`config.mk`:
```
export PLATFORM = ihp-sg13g2
export DESIGN_NAME = lift_request_sequencer
export DESIGN_NICKNAME = d
export VERILOG_FILES = /design/src/rtl/lift_request_sequencer.sv
export SDC_FILE = /design/constraint.sdc
export NUM_CORES = 1
export LEC_CHECK = 0
export ABC_AREA = 1
export BUFFER_PORTS_ARGS = -buffer_cell sg13g2_buf_2
export CORE_UTILIZATION = 40
export DETAILED_ROUTE_END_ITERATION = 6
export HOLD_SLACK_MARGIN = 0.15
export PLACE_DENSITY = 0.66
export SYNTH_ARGS = -nofsm -noshare
export SYNTH_HDL_FRONTEND = slang
export SYNTH_SLANG_ARGS = --single-unit
```
`constraint.sdc`:
```
create_clock -name i_clock -period 2.52 [get_ports i_clock]
set_clock_uncertainty 0.1 [all_clocks]
set_input_delay 0.126 -clock i_clock [delete_from_list [all_inputs] [get_ports i_clock]]
set_output_delay 0.126 -clock i_clock [all_outputs]
set_load 0.005 [all_outputs]
```
`src/rtl/lift_request_sequencer.sv`:
```
// rtl/lift_request_sequencer.sv - single-reader lift sequencer: pops floor requests, travels floor by floor, dwells with door open.
module lift_request_sequencer #(
  parameter int NUM_FLOORS    = 16,
  parameter int TRAVEL_CYCLES = 8,
  parameter int DOOR_CYCLES   = 16
) (
  input  logic       i_clock,
  input  logic       i_rst_n,
  input  logic       i_fifo_empty,
  input  logic [3:0] i_rd_data,
  input  logic       i_door_hold,
  input  logic       i_stop,
  output logic       o_rd_en,
  output logic [3:0] o_current_floor,
  output logic [3:0] o_target_floor,
  output logic       o_move_up,
  output logic       o_move_down,
  output logic       o_door_open,
  output logic       o_busy,
  output logic       o_req_err
);

  localparam int TW = (TRAVEL_CYCLES > 1) ? $clog2(TRAVEL_CYCLES) : 1;
  localparam int DW = (DOOR_CYCLES > 1) ? $clog2(DOOR_CYCLES) : 1;
  localparam logic [TW-1:0] TRAVEL_LAST = TW'(TRAVEL_CYCLES - 1);
  localparam logic [DW-1:0] DOOR_LAST   = DW'(DOOR_CYCLES - 1);
  localparam logic [4:0]    NF          = 5'(NUM_FLOORS);

  typedef enum logic [2:0] {
    S_IDLE,
    S_FETCH,
    S_LATCH,
    S_MOVE_UP,
    S_MOVE_DOWN,
    S_DOOR
  } state_t;

  state_t        state_q, state_d;
  logic [TW-1:0] travel_q, travel_d;
  logic [DW-1:0] door_cnt_q, door_cnt_d;
  logic [3:0]    floor_q, floor_d;
  logic [3:0]    target_q, target_d;
  logic          rd_en_q, rd_en_d;
  logic          req_err_q, req_err_d;
  logic          move_up_q, move_up_d;
  logic          move_down_q, move_down_d;
  logic          door_open_q, door_open_d;
  logic          busy_q, busy_d;

  logic [3:0]    floor_up;
  logic [3:0]    floor_dn;
  logic          req_valid;

  assign floor_up  = floor_q + 4'd1;
  assign floor_dn  = floor_q - 4'd1;
  assign req_valid = ({1'b0, i_rd_data} < NF);

  always_comb begin
    state_d    = state_q;
    travel_d   = travel_q;
    door_cnt_d = door_cnt_q;
    floor_d    = floor_q;
    target_d   = target_q;
    rd_en_d    = 1'b0;
    req_err_d  = 1'b0;

    case (state_q)
      S_IDLE: begin
        if (!i_fifo_empty && !i_stop) begin
          state_d = S_FETCH;
          rd_en_d = 1'b1;
        end
      end

      // The read strobe is already committed, so the fetch/latch pair ignores i_stop.
      S_FETCH: state_d = S_LATCH;

      S_LATCH: begin
        if (!req_valid) begin
          req_err_d = 1'b1;
          state_d   = S_IDLE;
        end else begin
          target_d = i_rd_data;
          if (i_rd_data > floor_q) begin
            state_d = S_MOVE_UP;
          end else if (i_rd_data < floor_q) begin
            state_d = S_MOVE_DOWN;
          end else begin
            state_d = S_DOOR;
          end
        end
      end

      S_MOVE_UP: begin
        if (!i_stop) begin
          if (travel_q == TRAVEL_LAST) begin
            travel_d = '0;
            floor_d  = floor_up;
            if (floor_up == target_q) begin
              state_d = S_DOOR;
            end
          end else begin
            travel_d = travel_q + 1'b1;
          end
        end
      end

      S_MOVE_DOWN: begin
        if (!i_stop) begin
          if (travel_q == TRAVEL_LAST) begin
            travel_d = '0;
            floor_d  = floor_dn;
            if (floor_dn == target_q) begin
              state_d = S_DOOR;
            end
          end else begin
            travel_d = travel_q + 1'b1;
          end
        end
      end

      // Stop takes priority over door hold: the dwell counter freezes instead of clearing.
      S_DOOR: begin
        if (!i_stop) begin
          if (i_door_hold) begin
            door_cnt_d = '0;
          end else if (door_cnt_q == DOOR_LAST) begin
            door_cnt_d = '0;
            state_d    = S_IDLE;
          end else begin
            door_cnt_d = door_cnt_q + 1'b1;
          end
        end
      end

      default: state_d = S_IDLE;
    endcase

    move_up_d   = (state_d == S_MOVE_UP) && !i_stop;
    move_down_d = (state_d == S_MOVE_DOWN) && !i_stop;
    door_open_d = (state_d == S_DOOR);
    busy_d      = (state_d != S_IDLE);
  end

  always_ff @(posedge i_clock or negedge i_rst_n) begin
    if (!i_rst_n) begin
      state_q     <= S_IDLE;
      travel_q    <= '0;
      door_cnt_q  <= '0;
      floor_q     <= '0;
      target_q    <= '0;
      rd_en_q     <= 1'b0;
      req_err_q   <= 1'b0;
      move_up_q   <= 1'b0;
      move_down_q <= 1'b0;
      door_open_q <= 1'b0;
      busy_q      <= 1'b0;
    end else begin
      state_q     <= state_d;
      travel_q    <= travel_d;
      door_cnt_q  <= door_cnt_d;
      floor_q     <= floor_d;
      target_q    <= target_d;
      rd_en_q     <= rd_en_d;
      req_err_q   <= req_err_d;
      move_up_q   <= move_up_d;
      move_down_q <= move_down_d;
      door_open_q <= door_open_d;
      busy_q      <= busy_d;
    end
  end

  assign o_rd_en         = rd_en_q;
  assign o_current_floor = floor_q;
  assign o_target_floor  = target_q;
  assign o_move_up       = move_up_q;
  assign o_move_down     = move_down_q;
  assign o_door_open     = door_open_q;
  assign o_busy          = busy_q;
  assign o_req_err       = req_err_q;

endmodule

```
==> results of run 1 <==
power groups by stage:
| stage | clock network, mW | logic (mW) | registers (mW) |
|---|---|---|---|
| floorplan | 0 | 0.378 | 0.793 |
| global placement | 0 | 0.535 | 0.814 |
| detailed placement | 0 | 0.535 | 0.816 |
| CTS | 0.157 | 0.545 | 0.810 |
| global route | 0.171 | 0.623 | 0.824 |
| finish | 0.150 | 0.546 | 0.807 |
cells in the final DEF, fill, tap and decap left out, drive strengths merged:
cell / count
a21oi: 13
buf: 30
dfrbpq: 23
dlygate4sd3: 8
inv: 27
mux2: 1
nand2: 45
nand2b: 4
nand3: 17
nor2: 29
nor2b: 3
nor3: 4
o21ai: 9
tielo: 1
xnor2: 7
xor2: 1
worst max path at each step:
| stage | startpoint | endpoint | slack (ns) | cells after the start |
|---|---|---|---|---|
| 5_1_grt | o_current_floor[1]$_DFFE_PN0P_ | o_move_down$_DFF_PN0_ | 1.03 | 8 |
| 4_1_cts | i_stop | o_move_down$_DFF_PN0_ | 1.17 | 11 |
| 3_3_place_gp | o_current_floor[1]$_DFFE_PN0P_ | o_move_down$_DFF_PN0_ | 1.20 | 8 |
| 6_report | i_stop | o_move_down$_DFF_PN0_ | 1.14 | 11 |
| 3_5_place_dp | o_current_floor[1]$_DFFE_PN0P_ | o_move_down$_DFF_PN0_ | 1.22 | 8 |
| 2_1_floorplan | o_current_floor[1]$_DFFE_PN0P_ | o_move_down$_DFF_PN0_ | 1.41 | 8 |
cell families after synthesis:
group | Yosys count
xor+xnor | 8
buf+inv | 27
flops | 23
compound gates | 22
simple gates | 102
other cells | 1
mux | 1
layer usage:
layer	GRT usage	up-vias
Metal1	-	670
Metal2	0.136	520
Metal3	0.0759	10
Metal4	0	0
Metal5	0	-
registers in the layout, summed over array words and instances (netlist names):
signal / count
o_target_floor: 4
o_move_down: 1
travel_q: 3
o_door_open: 1
o_move_up: 1
state_q: 3
door_cnt_q: 4
o_busy: 1
o_current_floor: 4
o_rd_en: 1
Yosys cell counts (all sizes together):
library cell,number,area share
nand2,45,0.14
xnor2,7,0.041
nand2b,4,0.015
nor2,29,0.088
nor3,4,0.021
nor2b,3,0.013
o21ai,9,0.033
nand3,17,0.063
inv,26,0.062
xor2,1,0.0059
mux2,1,0.0074
buf,1,0.0029
tielo,1,0.0029
a21oi,13,0.050
dfrbpq,23,0.46
repair_timing:
action / CTS / global route
setup endpoints to repair: 0 / 0
hold endpoints to repair: 14 / 0
hold buffers: 8 / 0
layout make-up:
| class | count | area [um2] |
|---|---|---|
| Fill cell | 372 | 3030 |
| Multi-Input combinational cell | 133 | 1170 |
| Sequential cell | 23 | 1130 |
| Timing Repair Buffer | 33 | 350 |
| Inverter | 26 | 152 |
| Clock buffer | 5 | 72.6 |
| Tie cell | 1 | 7.26 |
| Clock inverter | 1 | 5.44 |
tightest hold or removal path, delay by kind of cell, from the launching register on:
family,cells,cell delay [ns]
flip-flops,1,0.19
AO/OA/AOI/OAI,1,0.05
AND/OR/NAND/NOR,1,0.04
==> run metrics, run 1 <==
Final Cell Area=2890 um2; final hold violations=0; Worst Path Buf+Inv=2; TritonCTS Sinks=23; required time worst endpoint=2.48 ns; Clock Tree Root=buf_4; synthesized instance count=184; maxcap violations=0; r2r worst-path depth=8; final setup violation count=0; final worst slack=1.14 ns; startpoint type of the worst setup path=input pin; total negative setup slack=0 ns; largest family of logic cells by synthesized area=simple AND/OR/NAND/NOR gates; via count=1,200; CTS tree=built; drt pass-1 iters=4; combinational power share=0.363; Crit path max-delay family=simple AND/OR/NAND/NOR gates; drt via density=5.41; Metal4 wire len=45 um; PD cells=520 nW/um2; DP Cell Count=208; hpwl dp=3.45 mm; Clock Power Share=0.100; DR WL/cell=19.3 um; Avg Inst Size Synth=13.4 um2; Die W=114 um; Post-CTS Repair Setup Buffers=0; r2r startpoint=o_current_floor[1]$_DFFE_PN0P_; Metal3 WL post-DR=1.79 mm; Cell Rows=20; CTS buffer count=5; Placer Congestion=0.467; hold endpoint=door_cnt_q[1]$_DFFE_PN0P_; pre-CTS WS=1.22 ns; WHS Path Cells=2; simple logic cell fraction of the synthesized area=0.338; initial antenna violation count=0; RSZ-0062 raised after global routing=no; worst hold margin=0.202 ns; DR iter-0 viols=53; WL Metal2=2.46 mm; vias in the first global route=1,244; Sw Pwr=486 uW; max-fanout violation count=0; P_int=1.02 mW; Final ANT Viol Nets=0; synthesized net count=193; Worst Max-Slew Pin Slew=0.218 ns; FF+latch count, synth=23; clock buffer depth=2; Highest Clock Rate=723 MHz; n_taps=0; largest net degree at the start of global routing=9; Highest Signal Layer=Metal4; final core utilization=0.488; WS Path Type=input pin to flop; Worst slew margin=0.913; Slew Viols, Final=0; GRT Util Overall=0.0512; Ys Warns=1; n_diodes=0; initial cell density of the core=0.417; min cycle time layout=1.38 ns; post-synthesis mux area share=0.00735; crit end category=flop; # IOs=23; CP Data Arrival Time=1.35 ns; Post-layout nets=232; Worst path slowest cell=dlygate4sd3_1; final wirelength=4.30 mm; xor/xnor share of the synthesized area=0.0471; CP cell instances=dlygate4sd3_1 > buf_2 > nor2_2 > nand2b_1 > nor2_1 > nand2_1 > nor2_2 > a21oi_1 > nor2b_1 > nand3_1 > nor2_1; sequential share of power=0.537; Leakage=201 nW; die area=12,900 um2; final worst path period share=0.549; sequential fraction of the synthesis area=0.457; remaining routing DRC violations=0; slowest stage delay, CP=0.37 ns; die height=114 um; CP max FO=6; Clk Latency, worst-skew pair=0.19 ns; worst reg2reg setup slack=1.18 ns; Resize count post-CTS=0; dpl cell area=2680 um2; Area Growth Syn to Fin=17.1%; first-pass GRT wire length=7.21 mm; core box area=5910 um2; switch share=0.323; compound-cell area share of the yosys netlist=0.0831; r2r endpoint=o_move_down$_DFF_PN0_; clock slew at reported path FFs=0.04 ns; outcome=finished clean; share of cells above drive strength 1=0.194; Mapped Area=2470 um2; H-tree depth=2; Tot Pwr=1.50 mW; total congestion overflow=0; Peak VDD IR=0.00686 V; min-delay src=door_cnt_q[1]$_DFFE_PN0P_; Hold Crit Class=flop to flop; post-route insts no fill=222; Yosys cell types=21; port buffer count=21
Power figures use the tool's default switching activity.
==> run 2: changes to the inputs <==
--- a/config.mk
+++ b/config.mk
@@ -10,7 +10,7 @@
 export CORE_UTILIZATION = 40
 export DETAILED_ROUTE_END_ITERATION = 6
 export HOLD_SLACK_MARGIN = 0.15
-export PLACE_DENSITY = 0.66
+export PLACE_DENSITY = 0.68
 export SYNTH_ARGS = -nofsm -noshare
 export SYNTH_HDL_FRONTEND = slang
 export SYNTH_SLANG_ARGS = --single-unit
==> constraint.sdc (replaced) <==
create_clock -name i_clock -period 1.2 [get_ports i_clock]
set_clock_uncertainty 0.1 [all_clocks]
set_input_delay 0.06 -clock i_clock [delete_from_list [all_inputs] [get_ports i_clock]]
set_output_delay 0.06 -clock i_clock [all_outputs]
set_load 0.005 [all_outputs]
==> run metrics, run 2 (synthesis gave the netlist of run 1 again) <==
share of cells above drive strength 1=0.267; total congestion overflow=0; WHS Path Cells=6; die area=12,900 um2; dpl cell area=2810 um2; Peak VDD IR=0.0102 V; vias in the first global route=1,282; TritonCTS Sinks=23; Final Cell Area=3180 um2; Metal3 Track Usage GR=0.0745; remaining routing DRC violations=0; RSZ-0062 raised after global routing=yes; DR iter-0 viols=81; # IOs=23; final worst slack=-0.0206 ns; Worst Path Buf+Inv=1; CTS buffer count=5; maxcap violations=0; n_taps=0; Final ANT Viol Nets=0; WS Path Type=flop to flop; Cell Rows=20; final setup violation count=2; DR WL/cell=18.2 um; outcome=finished, violations left; final core utilization=0.537; CP cell instances=nand3_1 > buf_1 > nand2_1 > nand2_1 > nand2_2 > nor2_2 > a21oi_1 > nor2b_2 > nand3_1 > nor2_1; final worst path period share=1.02; Worst slew margin=0.908; core box area=5910 um2; drt via density=5.25; Slew Viols, Final=0; r2r startpoint=o_current_floor[1]$_DFFE_PN0P_; Area Growth Syn to Fin=28.7%; H-tree depth=2; startpoint type of the worst setup path=flop; min-delay src=i_stop; most common cell after layout, fill and taps aside=nand2_1; pre-CTS WS=-0.0586 ns; Metal2 Use GR=0.136; initial antenna violation count=0; n_diodes=0; busiest grt layer=Metal2; Die W=114 um; Clk Latency, worst-skew pair=0.20 ns; clock buffer depth=2; r2r endpoint=o_move_down$_DFF_PN0_; crit end category=flop; worst reg2reg setup slack=-0.02 ns; largest net degree at the start of global routing=9; via count=1,296; hpwl dp=3.38 mm; CP Data Arrival Time=1.19 ns; GRT Util Overall=0.0512; Worst Max-Slew Pin Slew=0.230 ns; GRT Metal4 Usage=0.00188; drt pass-1 iters=4; most frequent cells in the layout=nand2_1, buf_1, buf_2; Hold Crit Class=input pin to flop; CP max FO=7; final hold violations=0; required time worst endpoint=1.17 ns; worst setup path end=o_move_down$_DFF_PN0_; die height=114 um; initial cell density of the core=0.417; Post-layout nets=257; first-pass GRT wire length=7.32 mm; Worst path slowest cell=dfrbpq_2; crit path from=o_current_floor[1]$_DFFE_PN0P_; Highest Clock Rate=819 MHz; failing checks=negative setup slack; Tot Pwr=3.43 mW; r2r worst-path depth=10; Levels on crit path=10; Placer Congestion=0.472; max-fanout violation count=0; PD cells=1080 nW/um2; port buffer count=21; Crit path max-delay family=simple AND/OR/NAND/NOR gates; Clock Tree Root=buf_4; min cycle time layout=1.22 ns; Leakage=187 nW; clock slew at reported path FFs=0.05 ns; CTS tree=built; slowest stage delay, CP=0.22 ns; total negative setup slack=-0.0288 ns; final wirelength=4.50 mm; fill count=351
-- run 2: final cells by class --
type | instances | area [um2] | area share
Tie cell | 1 | 7.26 | 0.00229
Clock inverter | 1 | 5.44 | 0.00171
Sequential cell | 23 | 1140 | 0.358
Multi-Input combinational cell | 133 | 1230 | 0.386
Inverter | 26 | 160 | 0.0503
Clock buffer | 5 | 72.6 | 0.0229
Timing Repair Buffer | 58 | 568 | 0.179
-- run 2: what timing repair did --
item	in CTS	in global routing
endpoints found under the setup margin	4	13
hold buffers	10	0
pin swaps	1	14
gates resized for setup	4	21
endpoints found under the hold margin	22	0
setup buffers	0	6
-- run 2: worst reg2reg max path: cells and delay by family, from the launching register on --
family          cells  stage delay (ns)
simple gates        8             0.59
compound gates      1             0.10
flops               1             0.22
buf+inv             1             0.09
-- run 2: stage by stage --
stage	cells	hold slack [ns]
3_5_place_dp	225	0.136
5_1_grt	247	0.164
6_report	247	0.130
4_1_cts	241	0.125
2_1_floorplan	184	0.0159
3_3_place_gp	225	0.137
-- run 2: per-layer routing --
metal / wire [um] / up-vias / part of all wire
Metal1: - / 724 / -
Metal3: 1740 / 26 / 0.39
Metal5: 11 / - / 0.0024
Metal4: 147 / 2 / 0.033
Metal2: 2610 / 544 / 0.58
-- run 2: how the worst min path moves through the flow --
stage                                          end  slack (ns)
floorplan                      o_move_up$_DFF_PN0_        0.02
global placement               o_move_up$_DFF_PN0_        0.14
detailed placement             o_move_up$_DFF_PN0_        0.14
CTS                 o_current_floor[2]$_DFFE_PN0P_        0.12
global route                   o_move_up$_DFF_PN0_        0.16
finish              o_current_floor[2]$_DFFE_PN0P_        0.13
-- run 2: power by group --
part / internal, mW / switching, mW
Sequential: 1.50 / 0.187
Combinational: 0.657 / 0.761
Clock: 0.156 / 0.166
==> run 3: changes to the inputs <==
--- a/config.mk
+++ b/config.mk
@@ -5,12 +5,13 @@
 export SDC_FILE = /design/constraint.sdc
 export NUM_CORES = 1
 export LEC_CHECK = 0
-export ABC_AREA = 1
+export ABC_AREA = 0
 export BUFFER_PORTS_ARGS = -buffer_cell sg13g2_buf_2
 export CORE_UTILIZATION = 40
+export CTS_CLUSTER_DIAMETER = 150
 export DETAILED_ROUTE_END_ITERATION = 6
 export HOLD_SLACK_MARGIN = 0.15
-export PLACE_DENSITY = 0.68
+export PLACE_DENSITY = 0.69
 export SYNTH_ARGS = -nofsm -noshare
 export SYNTH_HDL_FRONTEND = slang
 export SYNTH_SLANG_ARGS = --single-unit
==> run metrics, run 3 <==
outcome=finished, violations left; failing checks=negative setup slack; Peak VDD IR=0.00556 V; vias in the first global route=1,290; dpl cell area=2890 um2; Worst Max-Slew Pin Slew=0.269 ns; clock slew at reported path FFs=0.05 ns; n_taps=0; via count=1,337; largest area contributor in the netlist=dfrbpq_1; most frequent cells in the layout=buf_1, buf_2, dfrbpq_1; port buffer count=21; maxcap violations=0; Leakage=182 nW; Placer Congestion=0.462; Final ANT Viol Nets=0; most common cell after layout, fill and taps aside=buf_1; RSZ-0062 raised after global routing=yes; total congestion overflow=0; CTS buffer count=5; TritonCTS Sinks=23; Post-layout nets=241; Avg Inst Size Synth=16.2 um2; Mapped Area=2440 um2; worst reg2reg setup slack=-0.14 ns; remaining routing DRC violations=0; min cycle time layout=1.34 ns; Area Growth Syn to Fin=33.2%; sequential fraction of the synthesis area=0.462; drt via density=5.76; Metal3 WL post-DR=1.94 mm; DR WL/cell=21.7 um; n_diodes=0; hpwl dp=3.82 mm; CP max FO=4; WS Path Type=flop to flop; leading post-synthesis cells by cell area=dfrbpq_1, xnor2_1, nand2_1; final setup violation count=7; die height=113 um; Cell Rows=20; clock buffer depth=2; largest net degree at the start of global routing=9; required time worst endpoint=1.17 ns; Top FF cell, synth=dfrbpq_1; share of cells above drive strength 1=0.198; H-tree depth=2; Worst slew margin=0.893; # IOs=23; Highest Clock Rate=747 MHz; final wirelength=5.04 mm; final hold violations=0; final worst slack=-0.138 ns; startpoint type of the worst setup path=flop; synthesized net count=160; Final Cell Area=3250 um2; die area=12,800 um2; Die W=113 um; core box area=5880 um2; CP Data Arrival Time=1.30 ns; initial cell density of the core=0.415; Clk Latency, worst-skew pair=0.19 ns; Metal4 wire len=178 um; CTS tree=built; count leader, synth=dfrbpq_1; Tot Pwr=2.59 mW; drt pass-1 iters=4; max-fanout violation count=0; WL Metal2=2.90 mm; synthesized instance count=151; PD cells=796 nW/um2; Clock Tree Root=buf_4; area fraction of the dominant cell type after synthesis=0.462; post-route insts no fill=232; FF+latch count, synth=23; Slew Viols, Final=0; Hold Crit Class=input pin to flop; DR iter-0 viols=112; Yosys cell types=26; DP Cell Count=209; GRT Util Overall=0.0573; top post-synthesis cells by count=dfrbpq_1, nand2_1, o21ai_1; crit end category=flop; Ys Warns=1; final worst path period share=1.12; initial antenna violation count=0; total negative setup slack=-0.645 ns; first-pass GRT wire length=7.98 mm
[run 3: logic make-up after synthesis]
logic type             count (synthesis)  synth area share
AO/OA/AOI/OAI                         26             0.106
multiplexers                           6            0.0446
AND/OR/NAND/NOR                       70             0.262
XOR/XNOR                              13            0.0773
other                                  1           0.00297
buffers and inverters                 12            0.0461
flip-flops                            23             0.462
[run 3: layout make-up]
| cell class | count | area [um2] |
|---|---|---|
| Fill cell | 332 | 2630 |
| Multi-Input combinational cell | 115 | 1240 |
| Sequential cell | 23 | 1130 |
| Timing Repair Buffer | 78 | 742 |
| Clock buffer | 6 | 79.8 |
| Inverter | 8 | 43.5 |
| Tie cell | 1 | 7.26 |
| Clock inverter | 1 | 5.44 |
[run 3: power by group]
| part | internal [mW] | switching (mW) |
|---|---|---|
| Combinational | 0.508 | 0.417 |
| Clock | 0.165 | 0.164 |
| Sequential | 1.24 | 0.0945 |
| Total | 1.91 | 0.675 |
[run 3: timing repair]
item	CTS	global route
endpoints found under the hold margin	21	0
pin swaps	5	9
endpoints found under the setup margin	5	16
resized for setup	3	12
setup buffers	5	2
hold buffers	9	0
[run 3: per-layer routing]
metal   share of wire  GRT usage
Metal5         0.0036          0
Metal4          0.035          0
Metal3           0.39     0.0762
Metal2           0.58      0.164
[run 3: worst max-delay path, cell delays in order, from the launching register on]
cell and delay [ns]:
dfrbpq_2 0.21, nor2b_1 0.13, nand4_1 0.14, a22oi_1 0.14, nor2_1 0.08, o21ai_1 0.12, buf_1 0.10, buf_1 0.08
nand4_1 0.10
[run 3: final timing paths]
kind / startpoint / end / cells past startpoint
hold / removal: i_door_hold / state_q[2]$_DFF_PN0_ / 5
min in group asynchronous: i_rst_n / door_cnt_q[2]$_DFFE_PN0P_ / 2
hold reg to reg: travel_q[2]$_DFFE_PN0P_ / travel_q[2]$_DFFE_PN0P_ / 1
max in group asynchronous: i_rst_n / o_rd_en$_DFF_PN0_ / 3
setup / recovery: o_current_floor[0]$_DFFE_PN0P_ / o_busy$_DFF_PN0_ / 8
setup reg to reg: o_current_floor[0]$_DFFE_PN0P_ / o_busy$_DFF_PN0_ / 8
[run 3: through the flow]
step / hold WS, ns / setup WS [ns] / utilization
final: 0.166 / -0.138 / 0.553
after global routing: 0.173 / -0.226 / 0.553
after CTS: 0.142 / -0.0903 / 0.541
after detailed placement: 0.158 / -0.112 / 0.491
after global placement: 0.136 / -0.0856 / 0.491
after floorplan: 0.0207 / -0.0506 / -
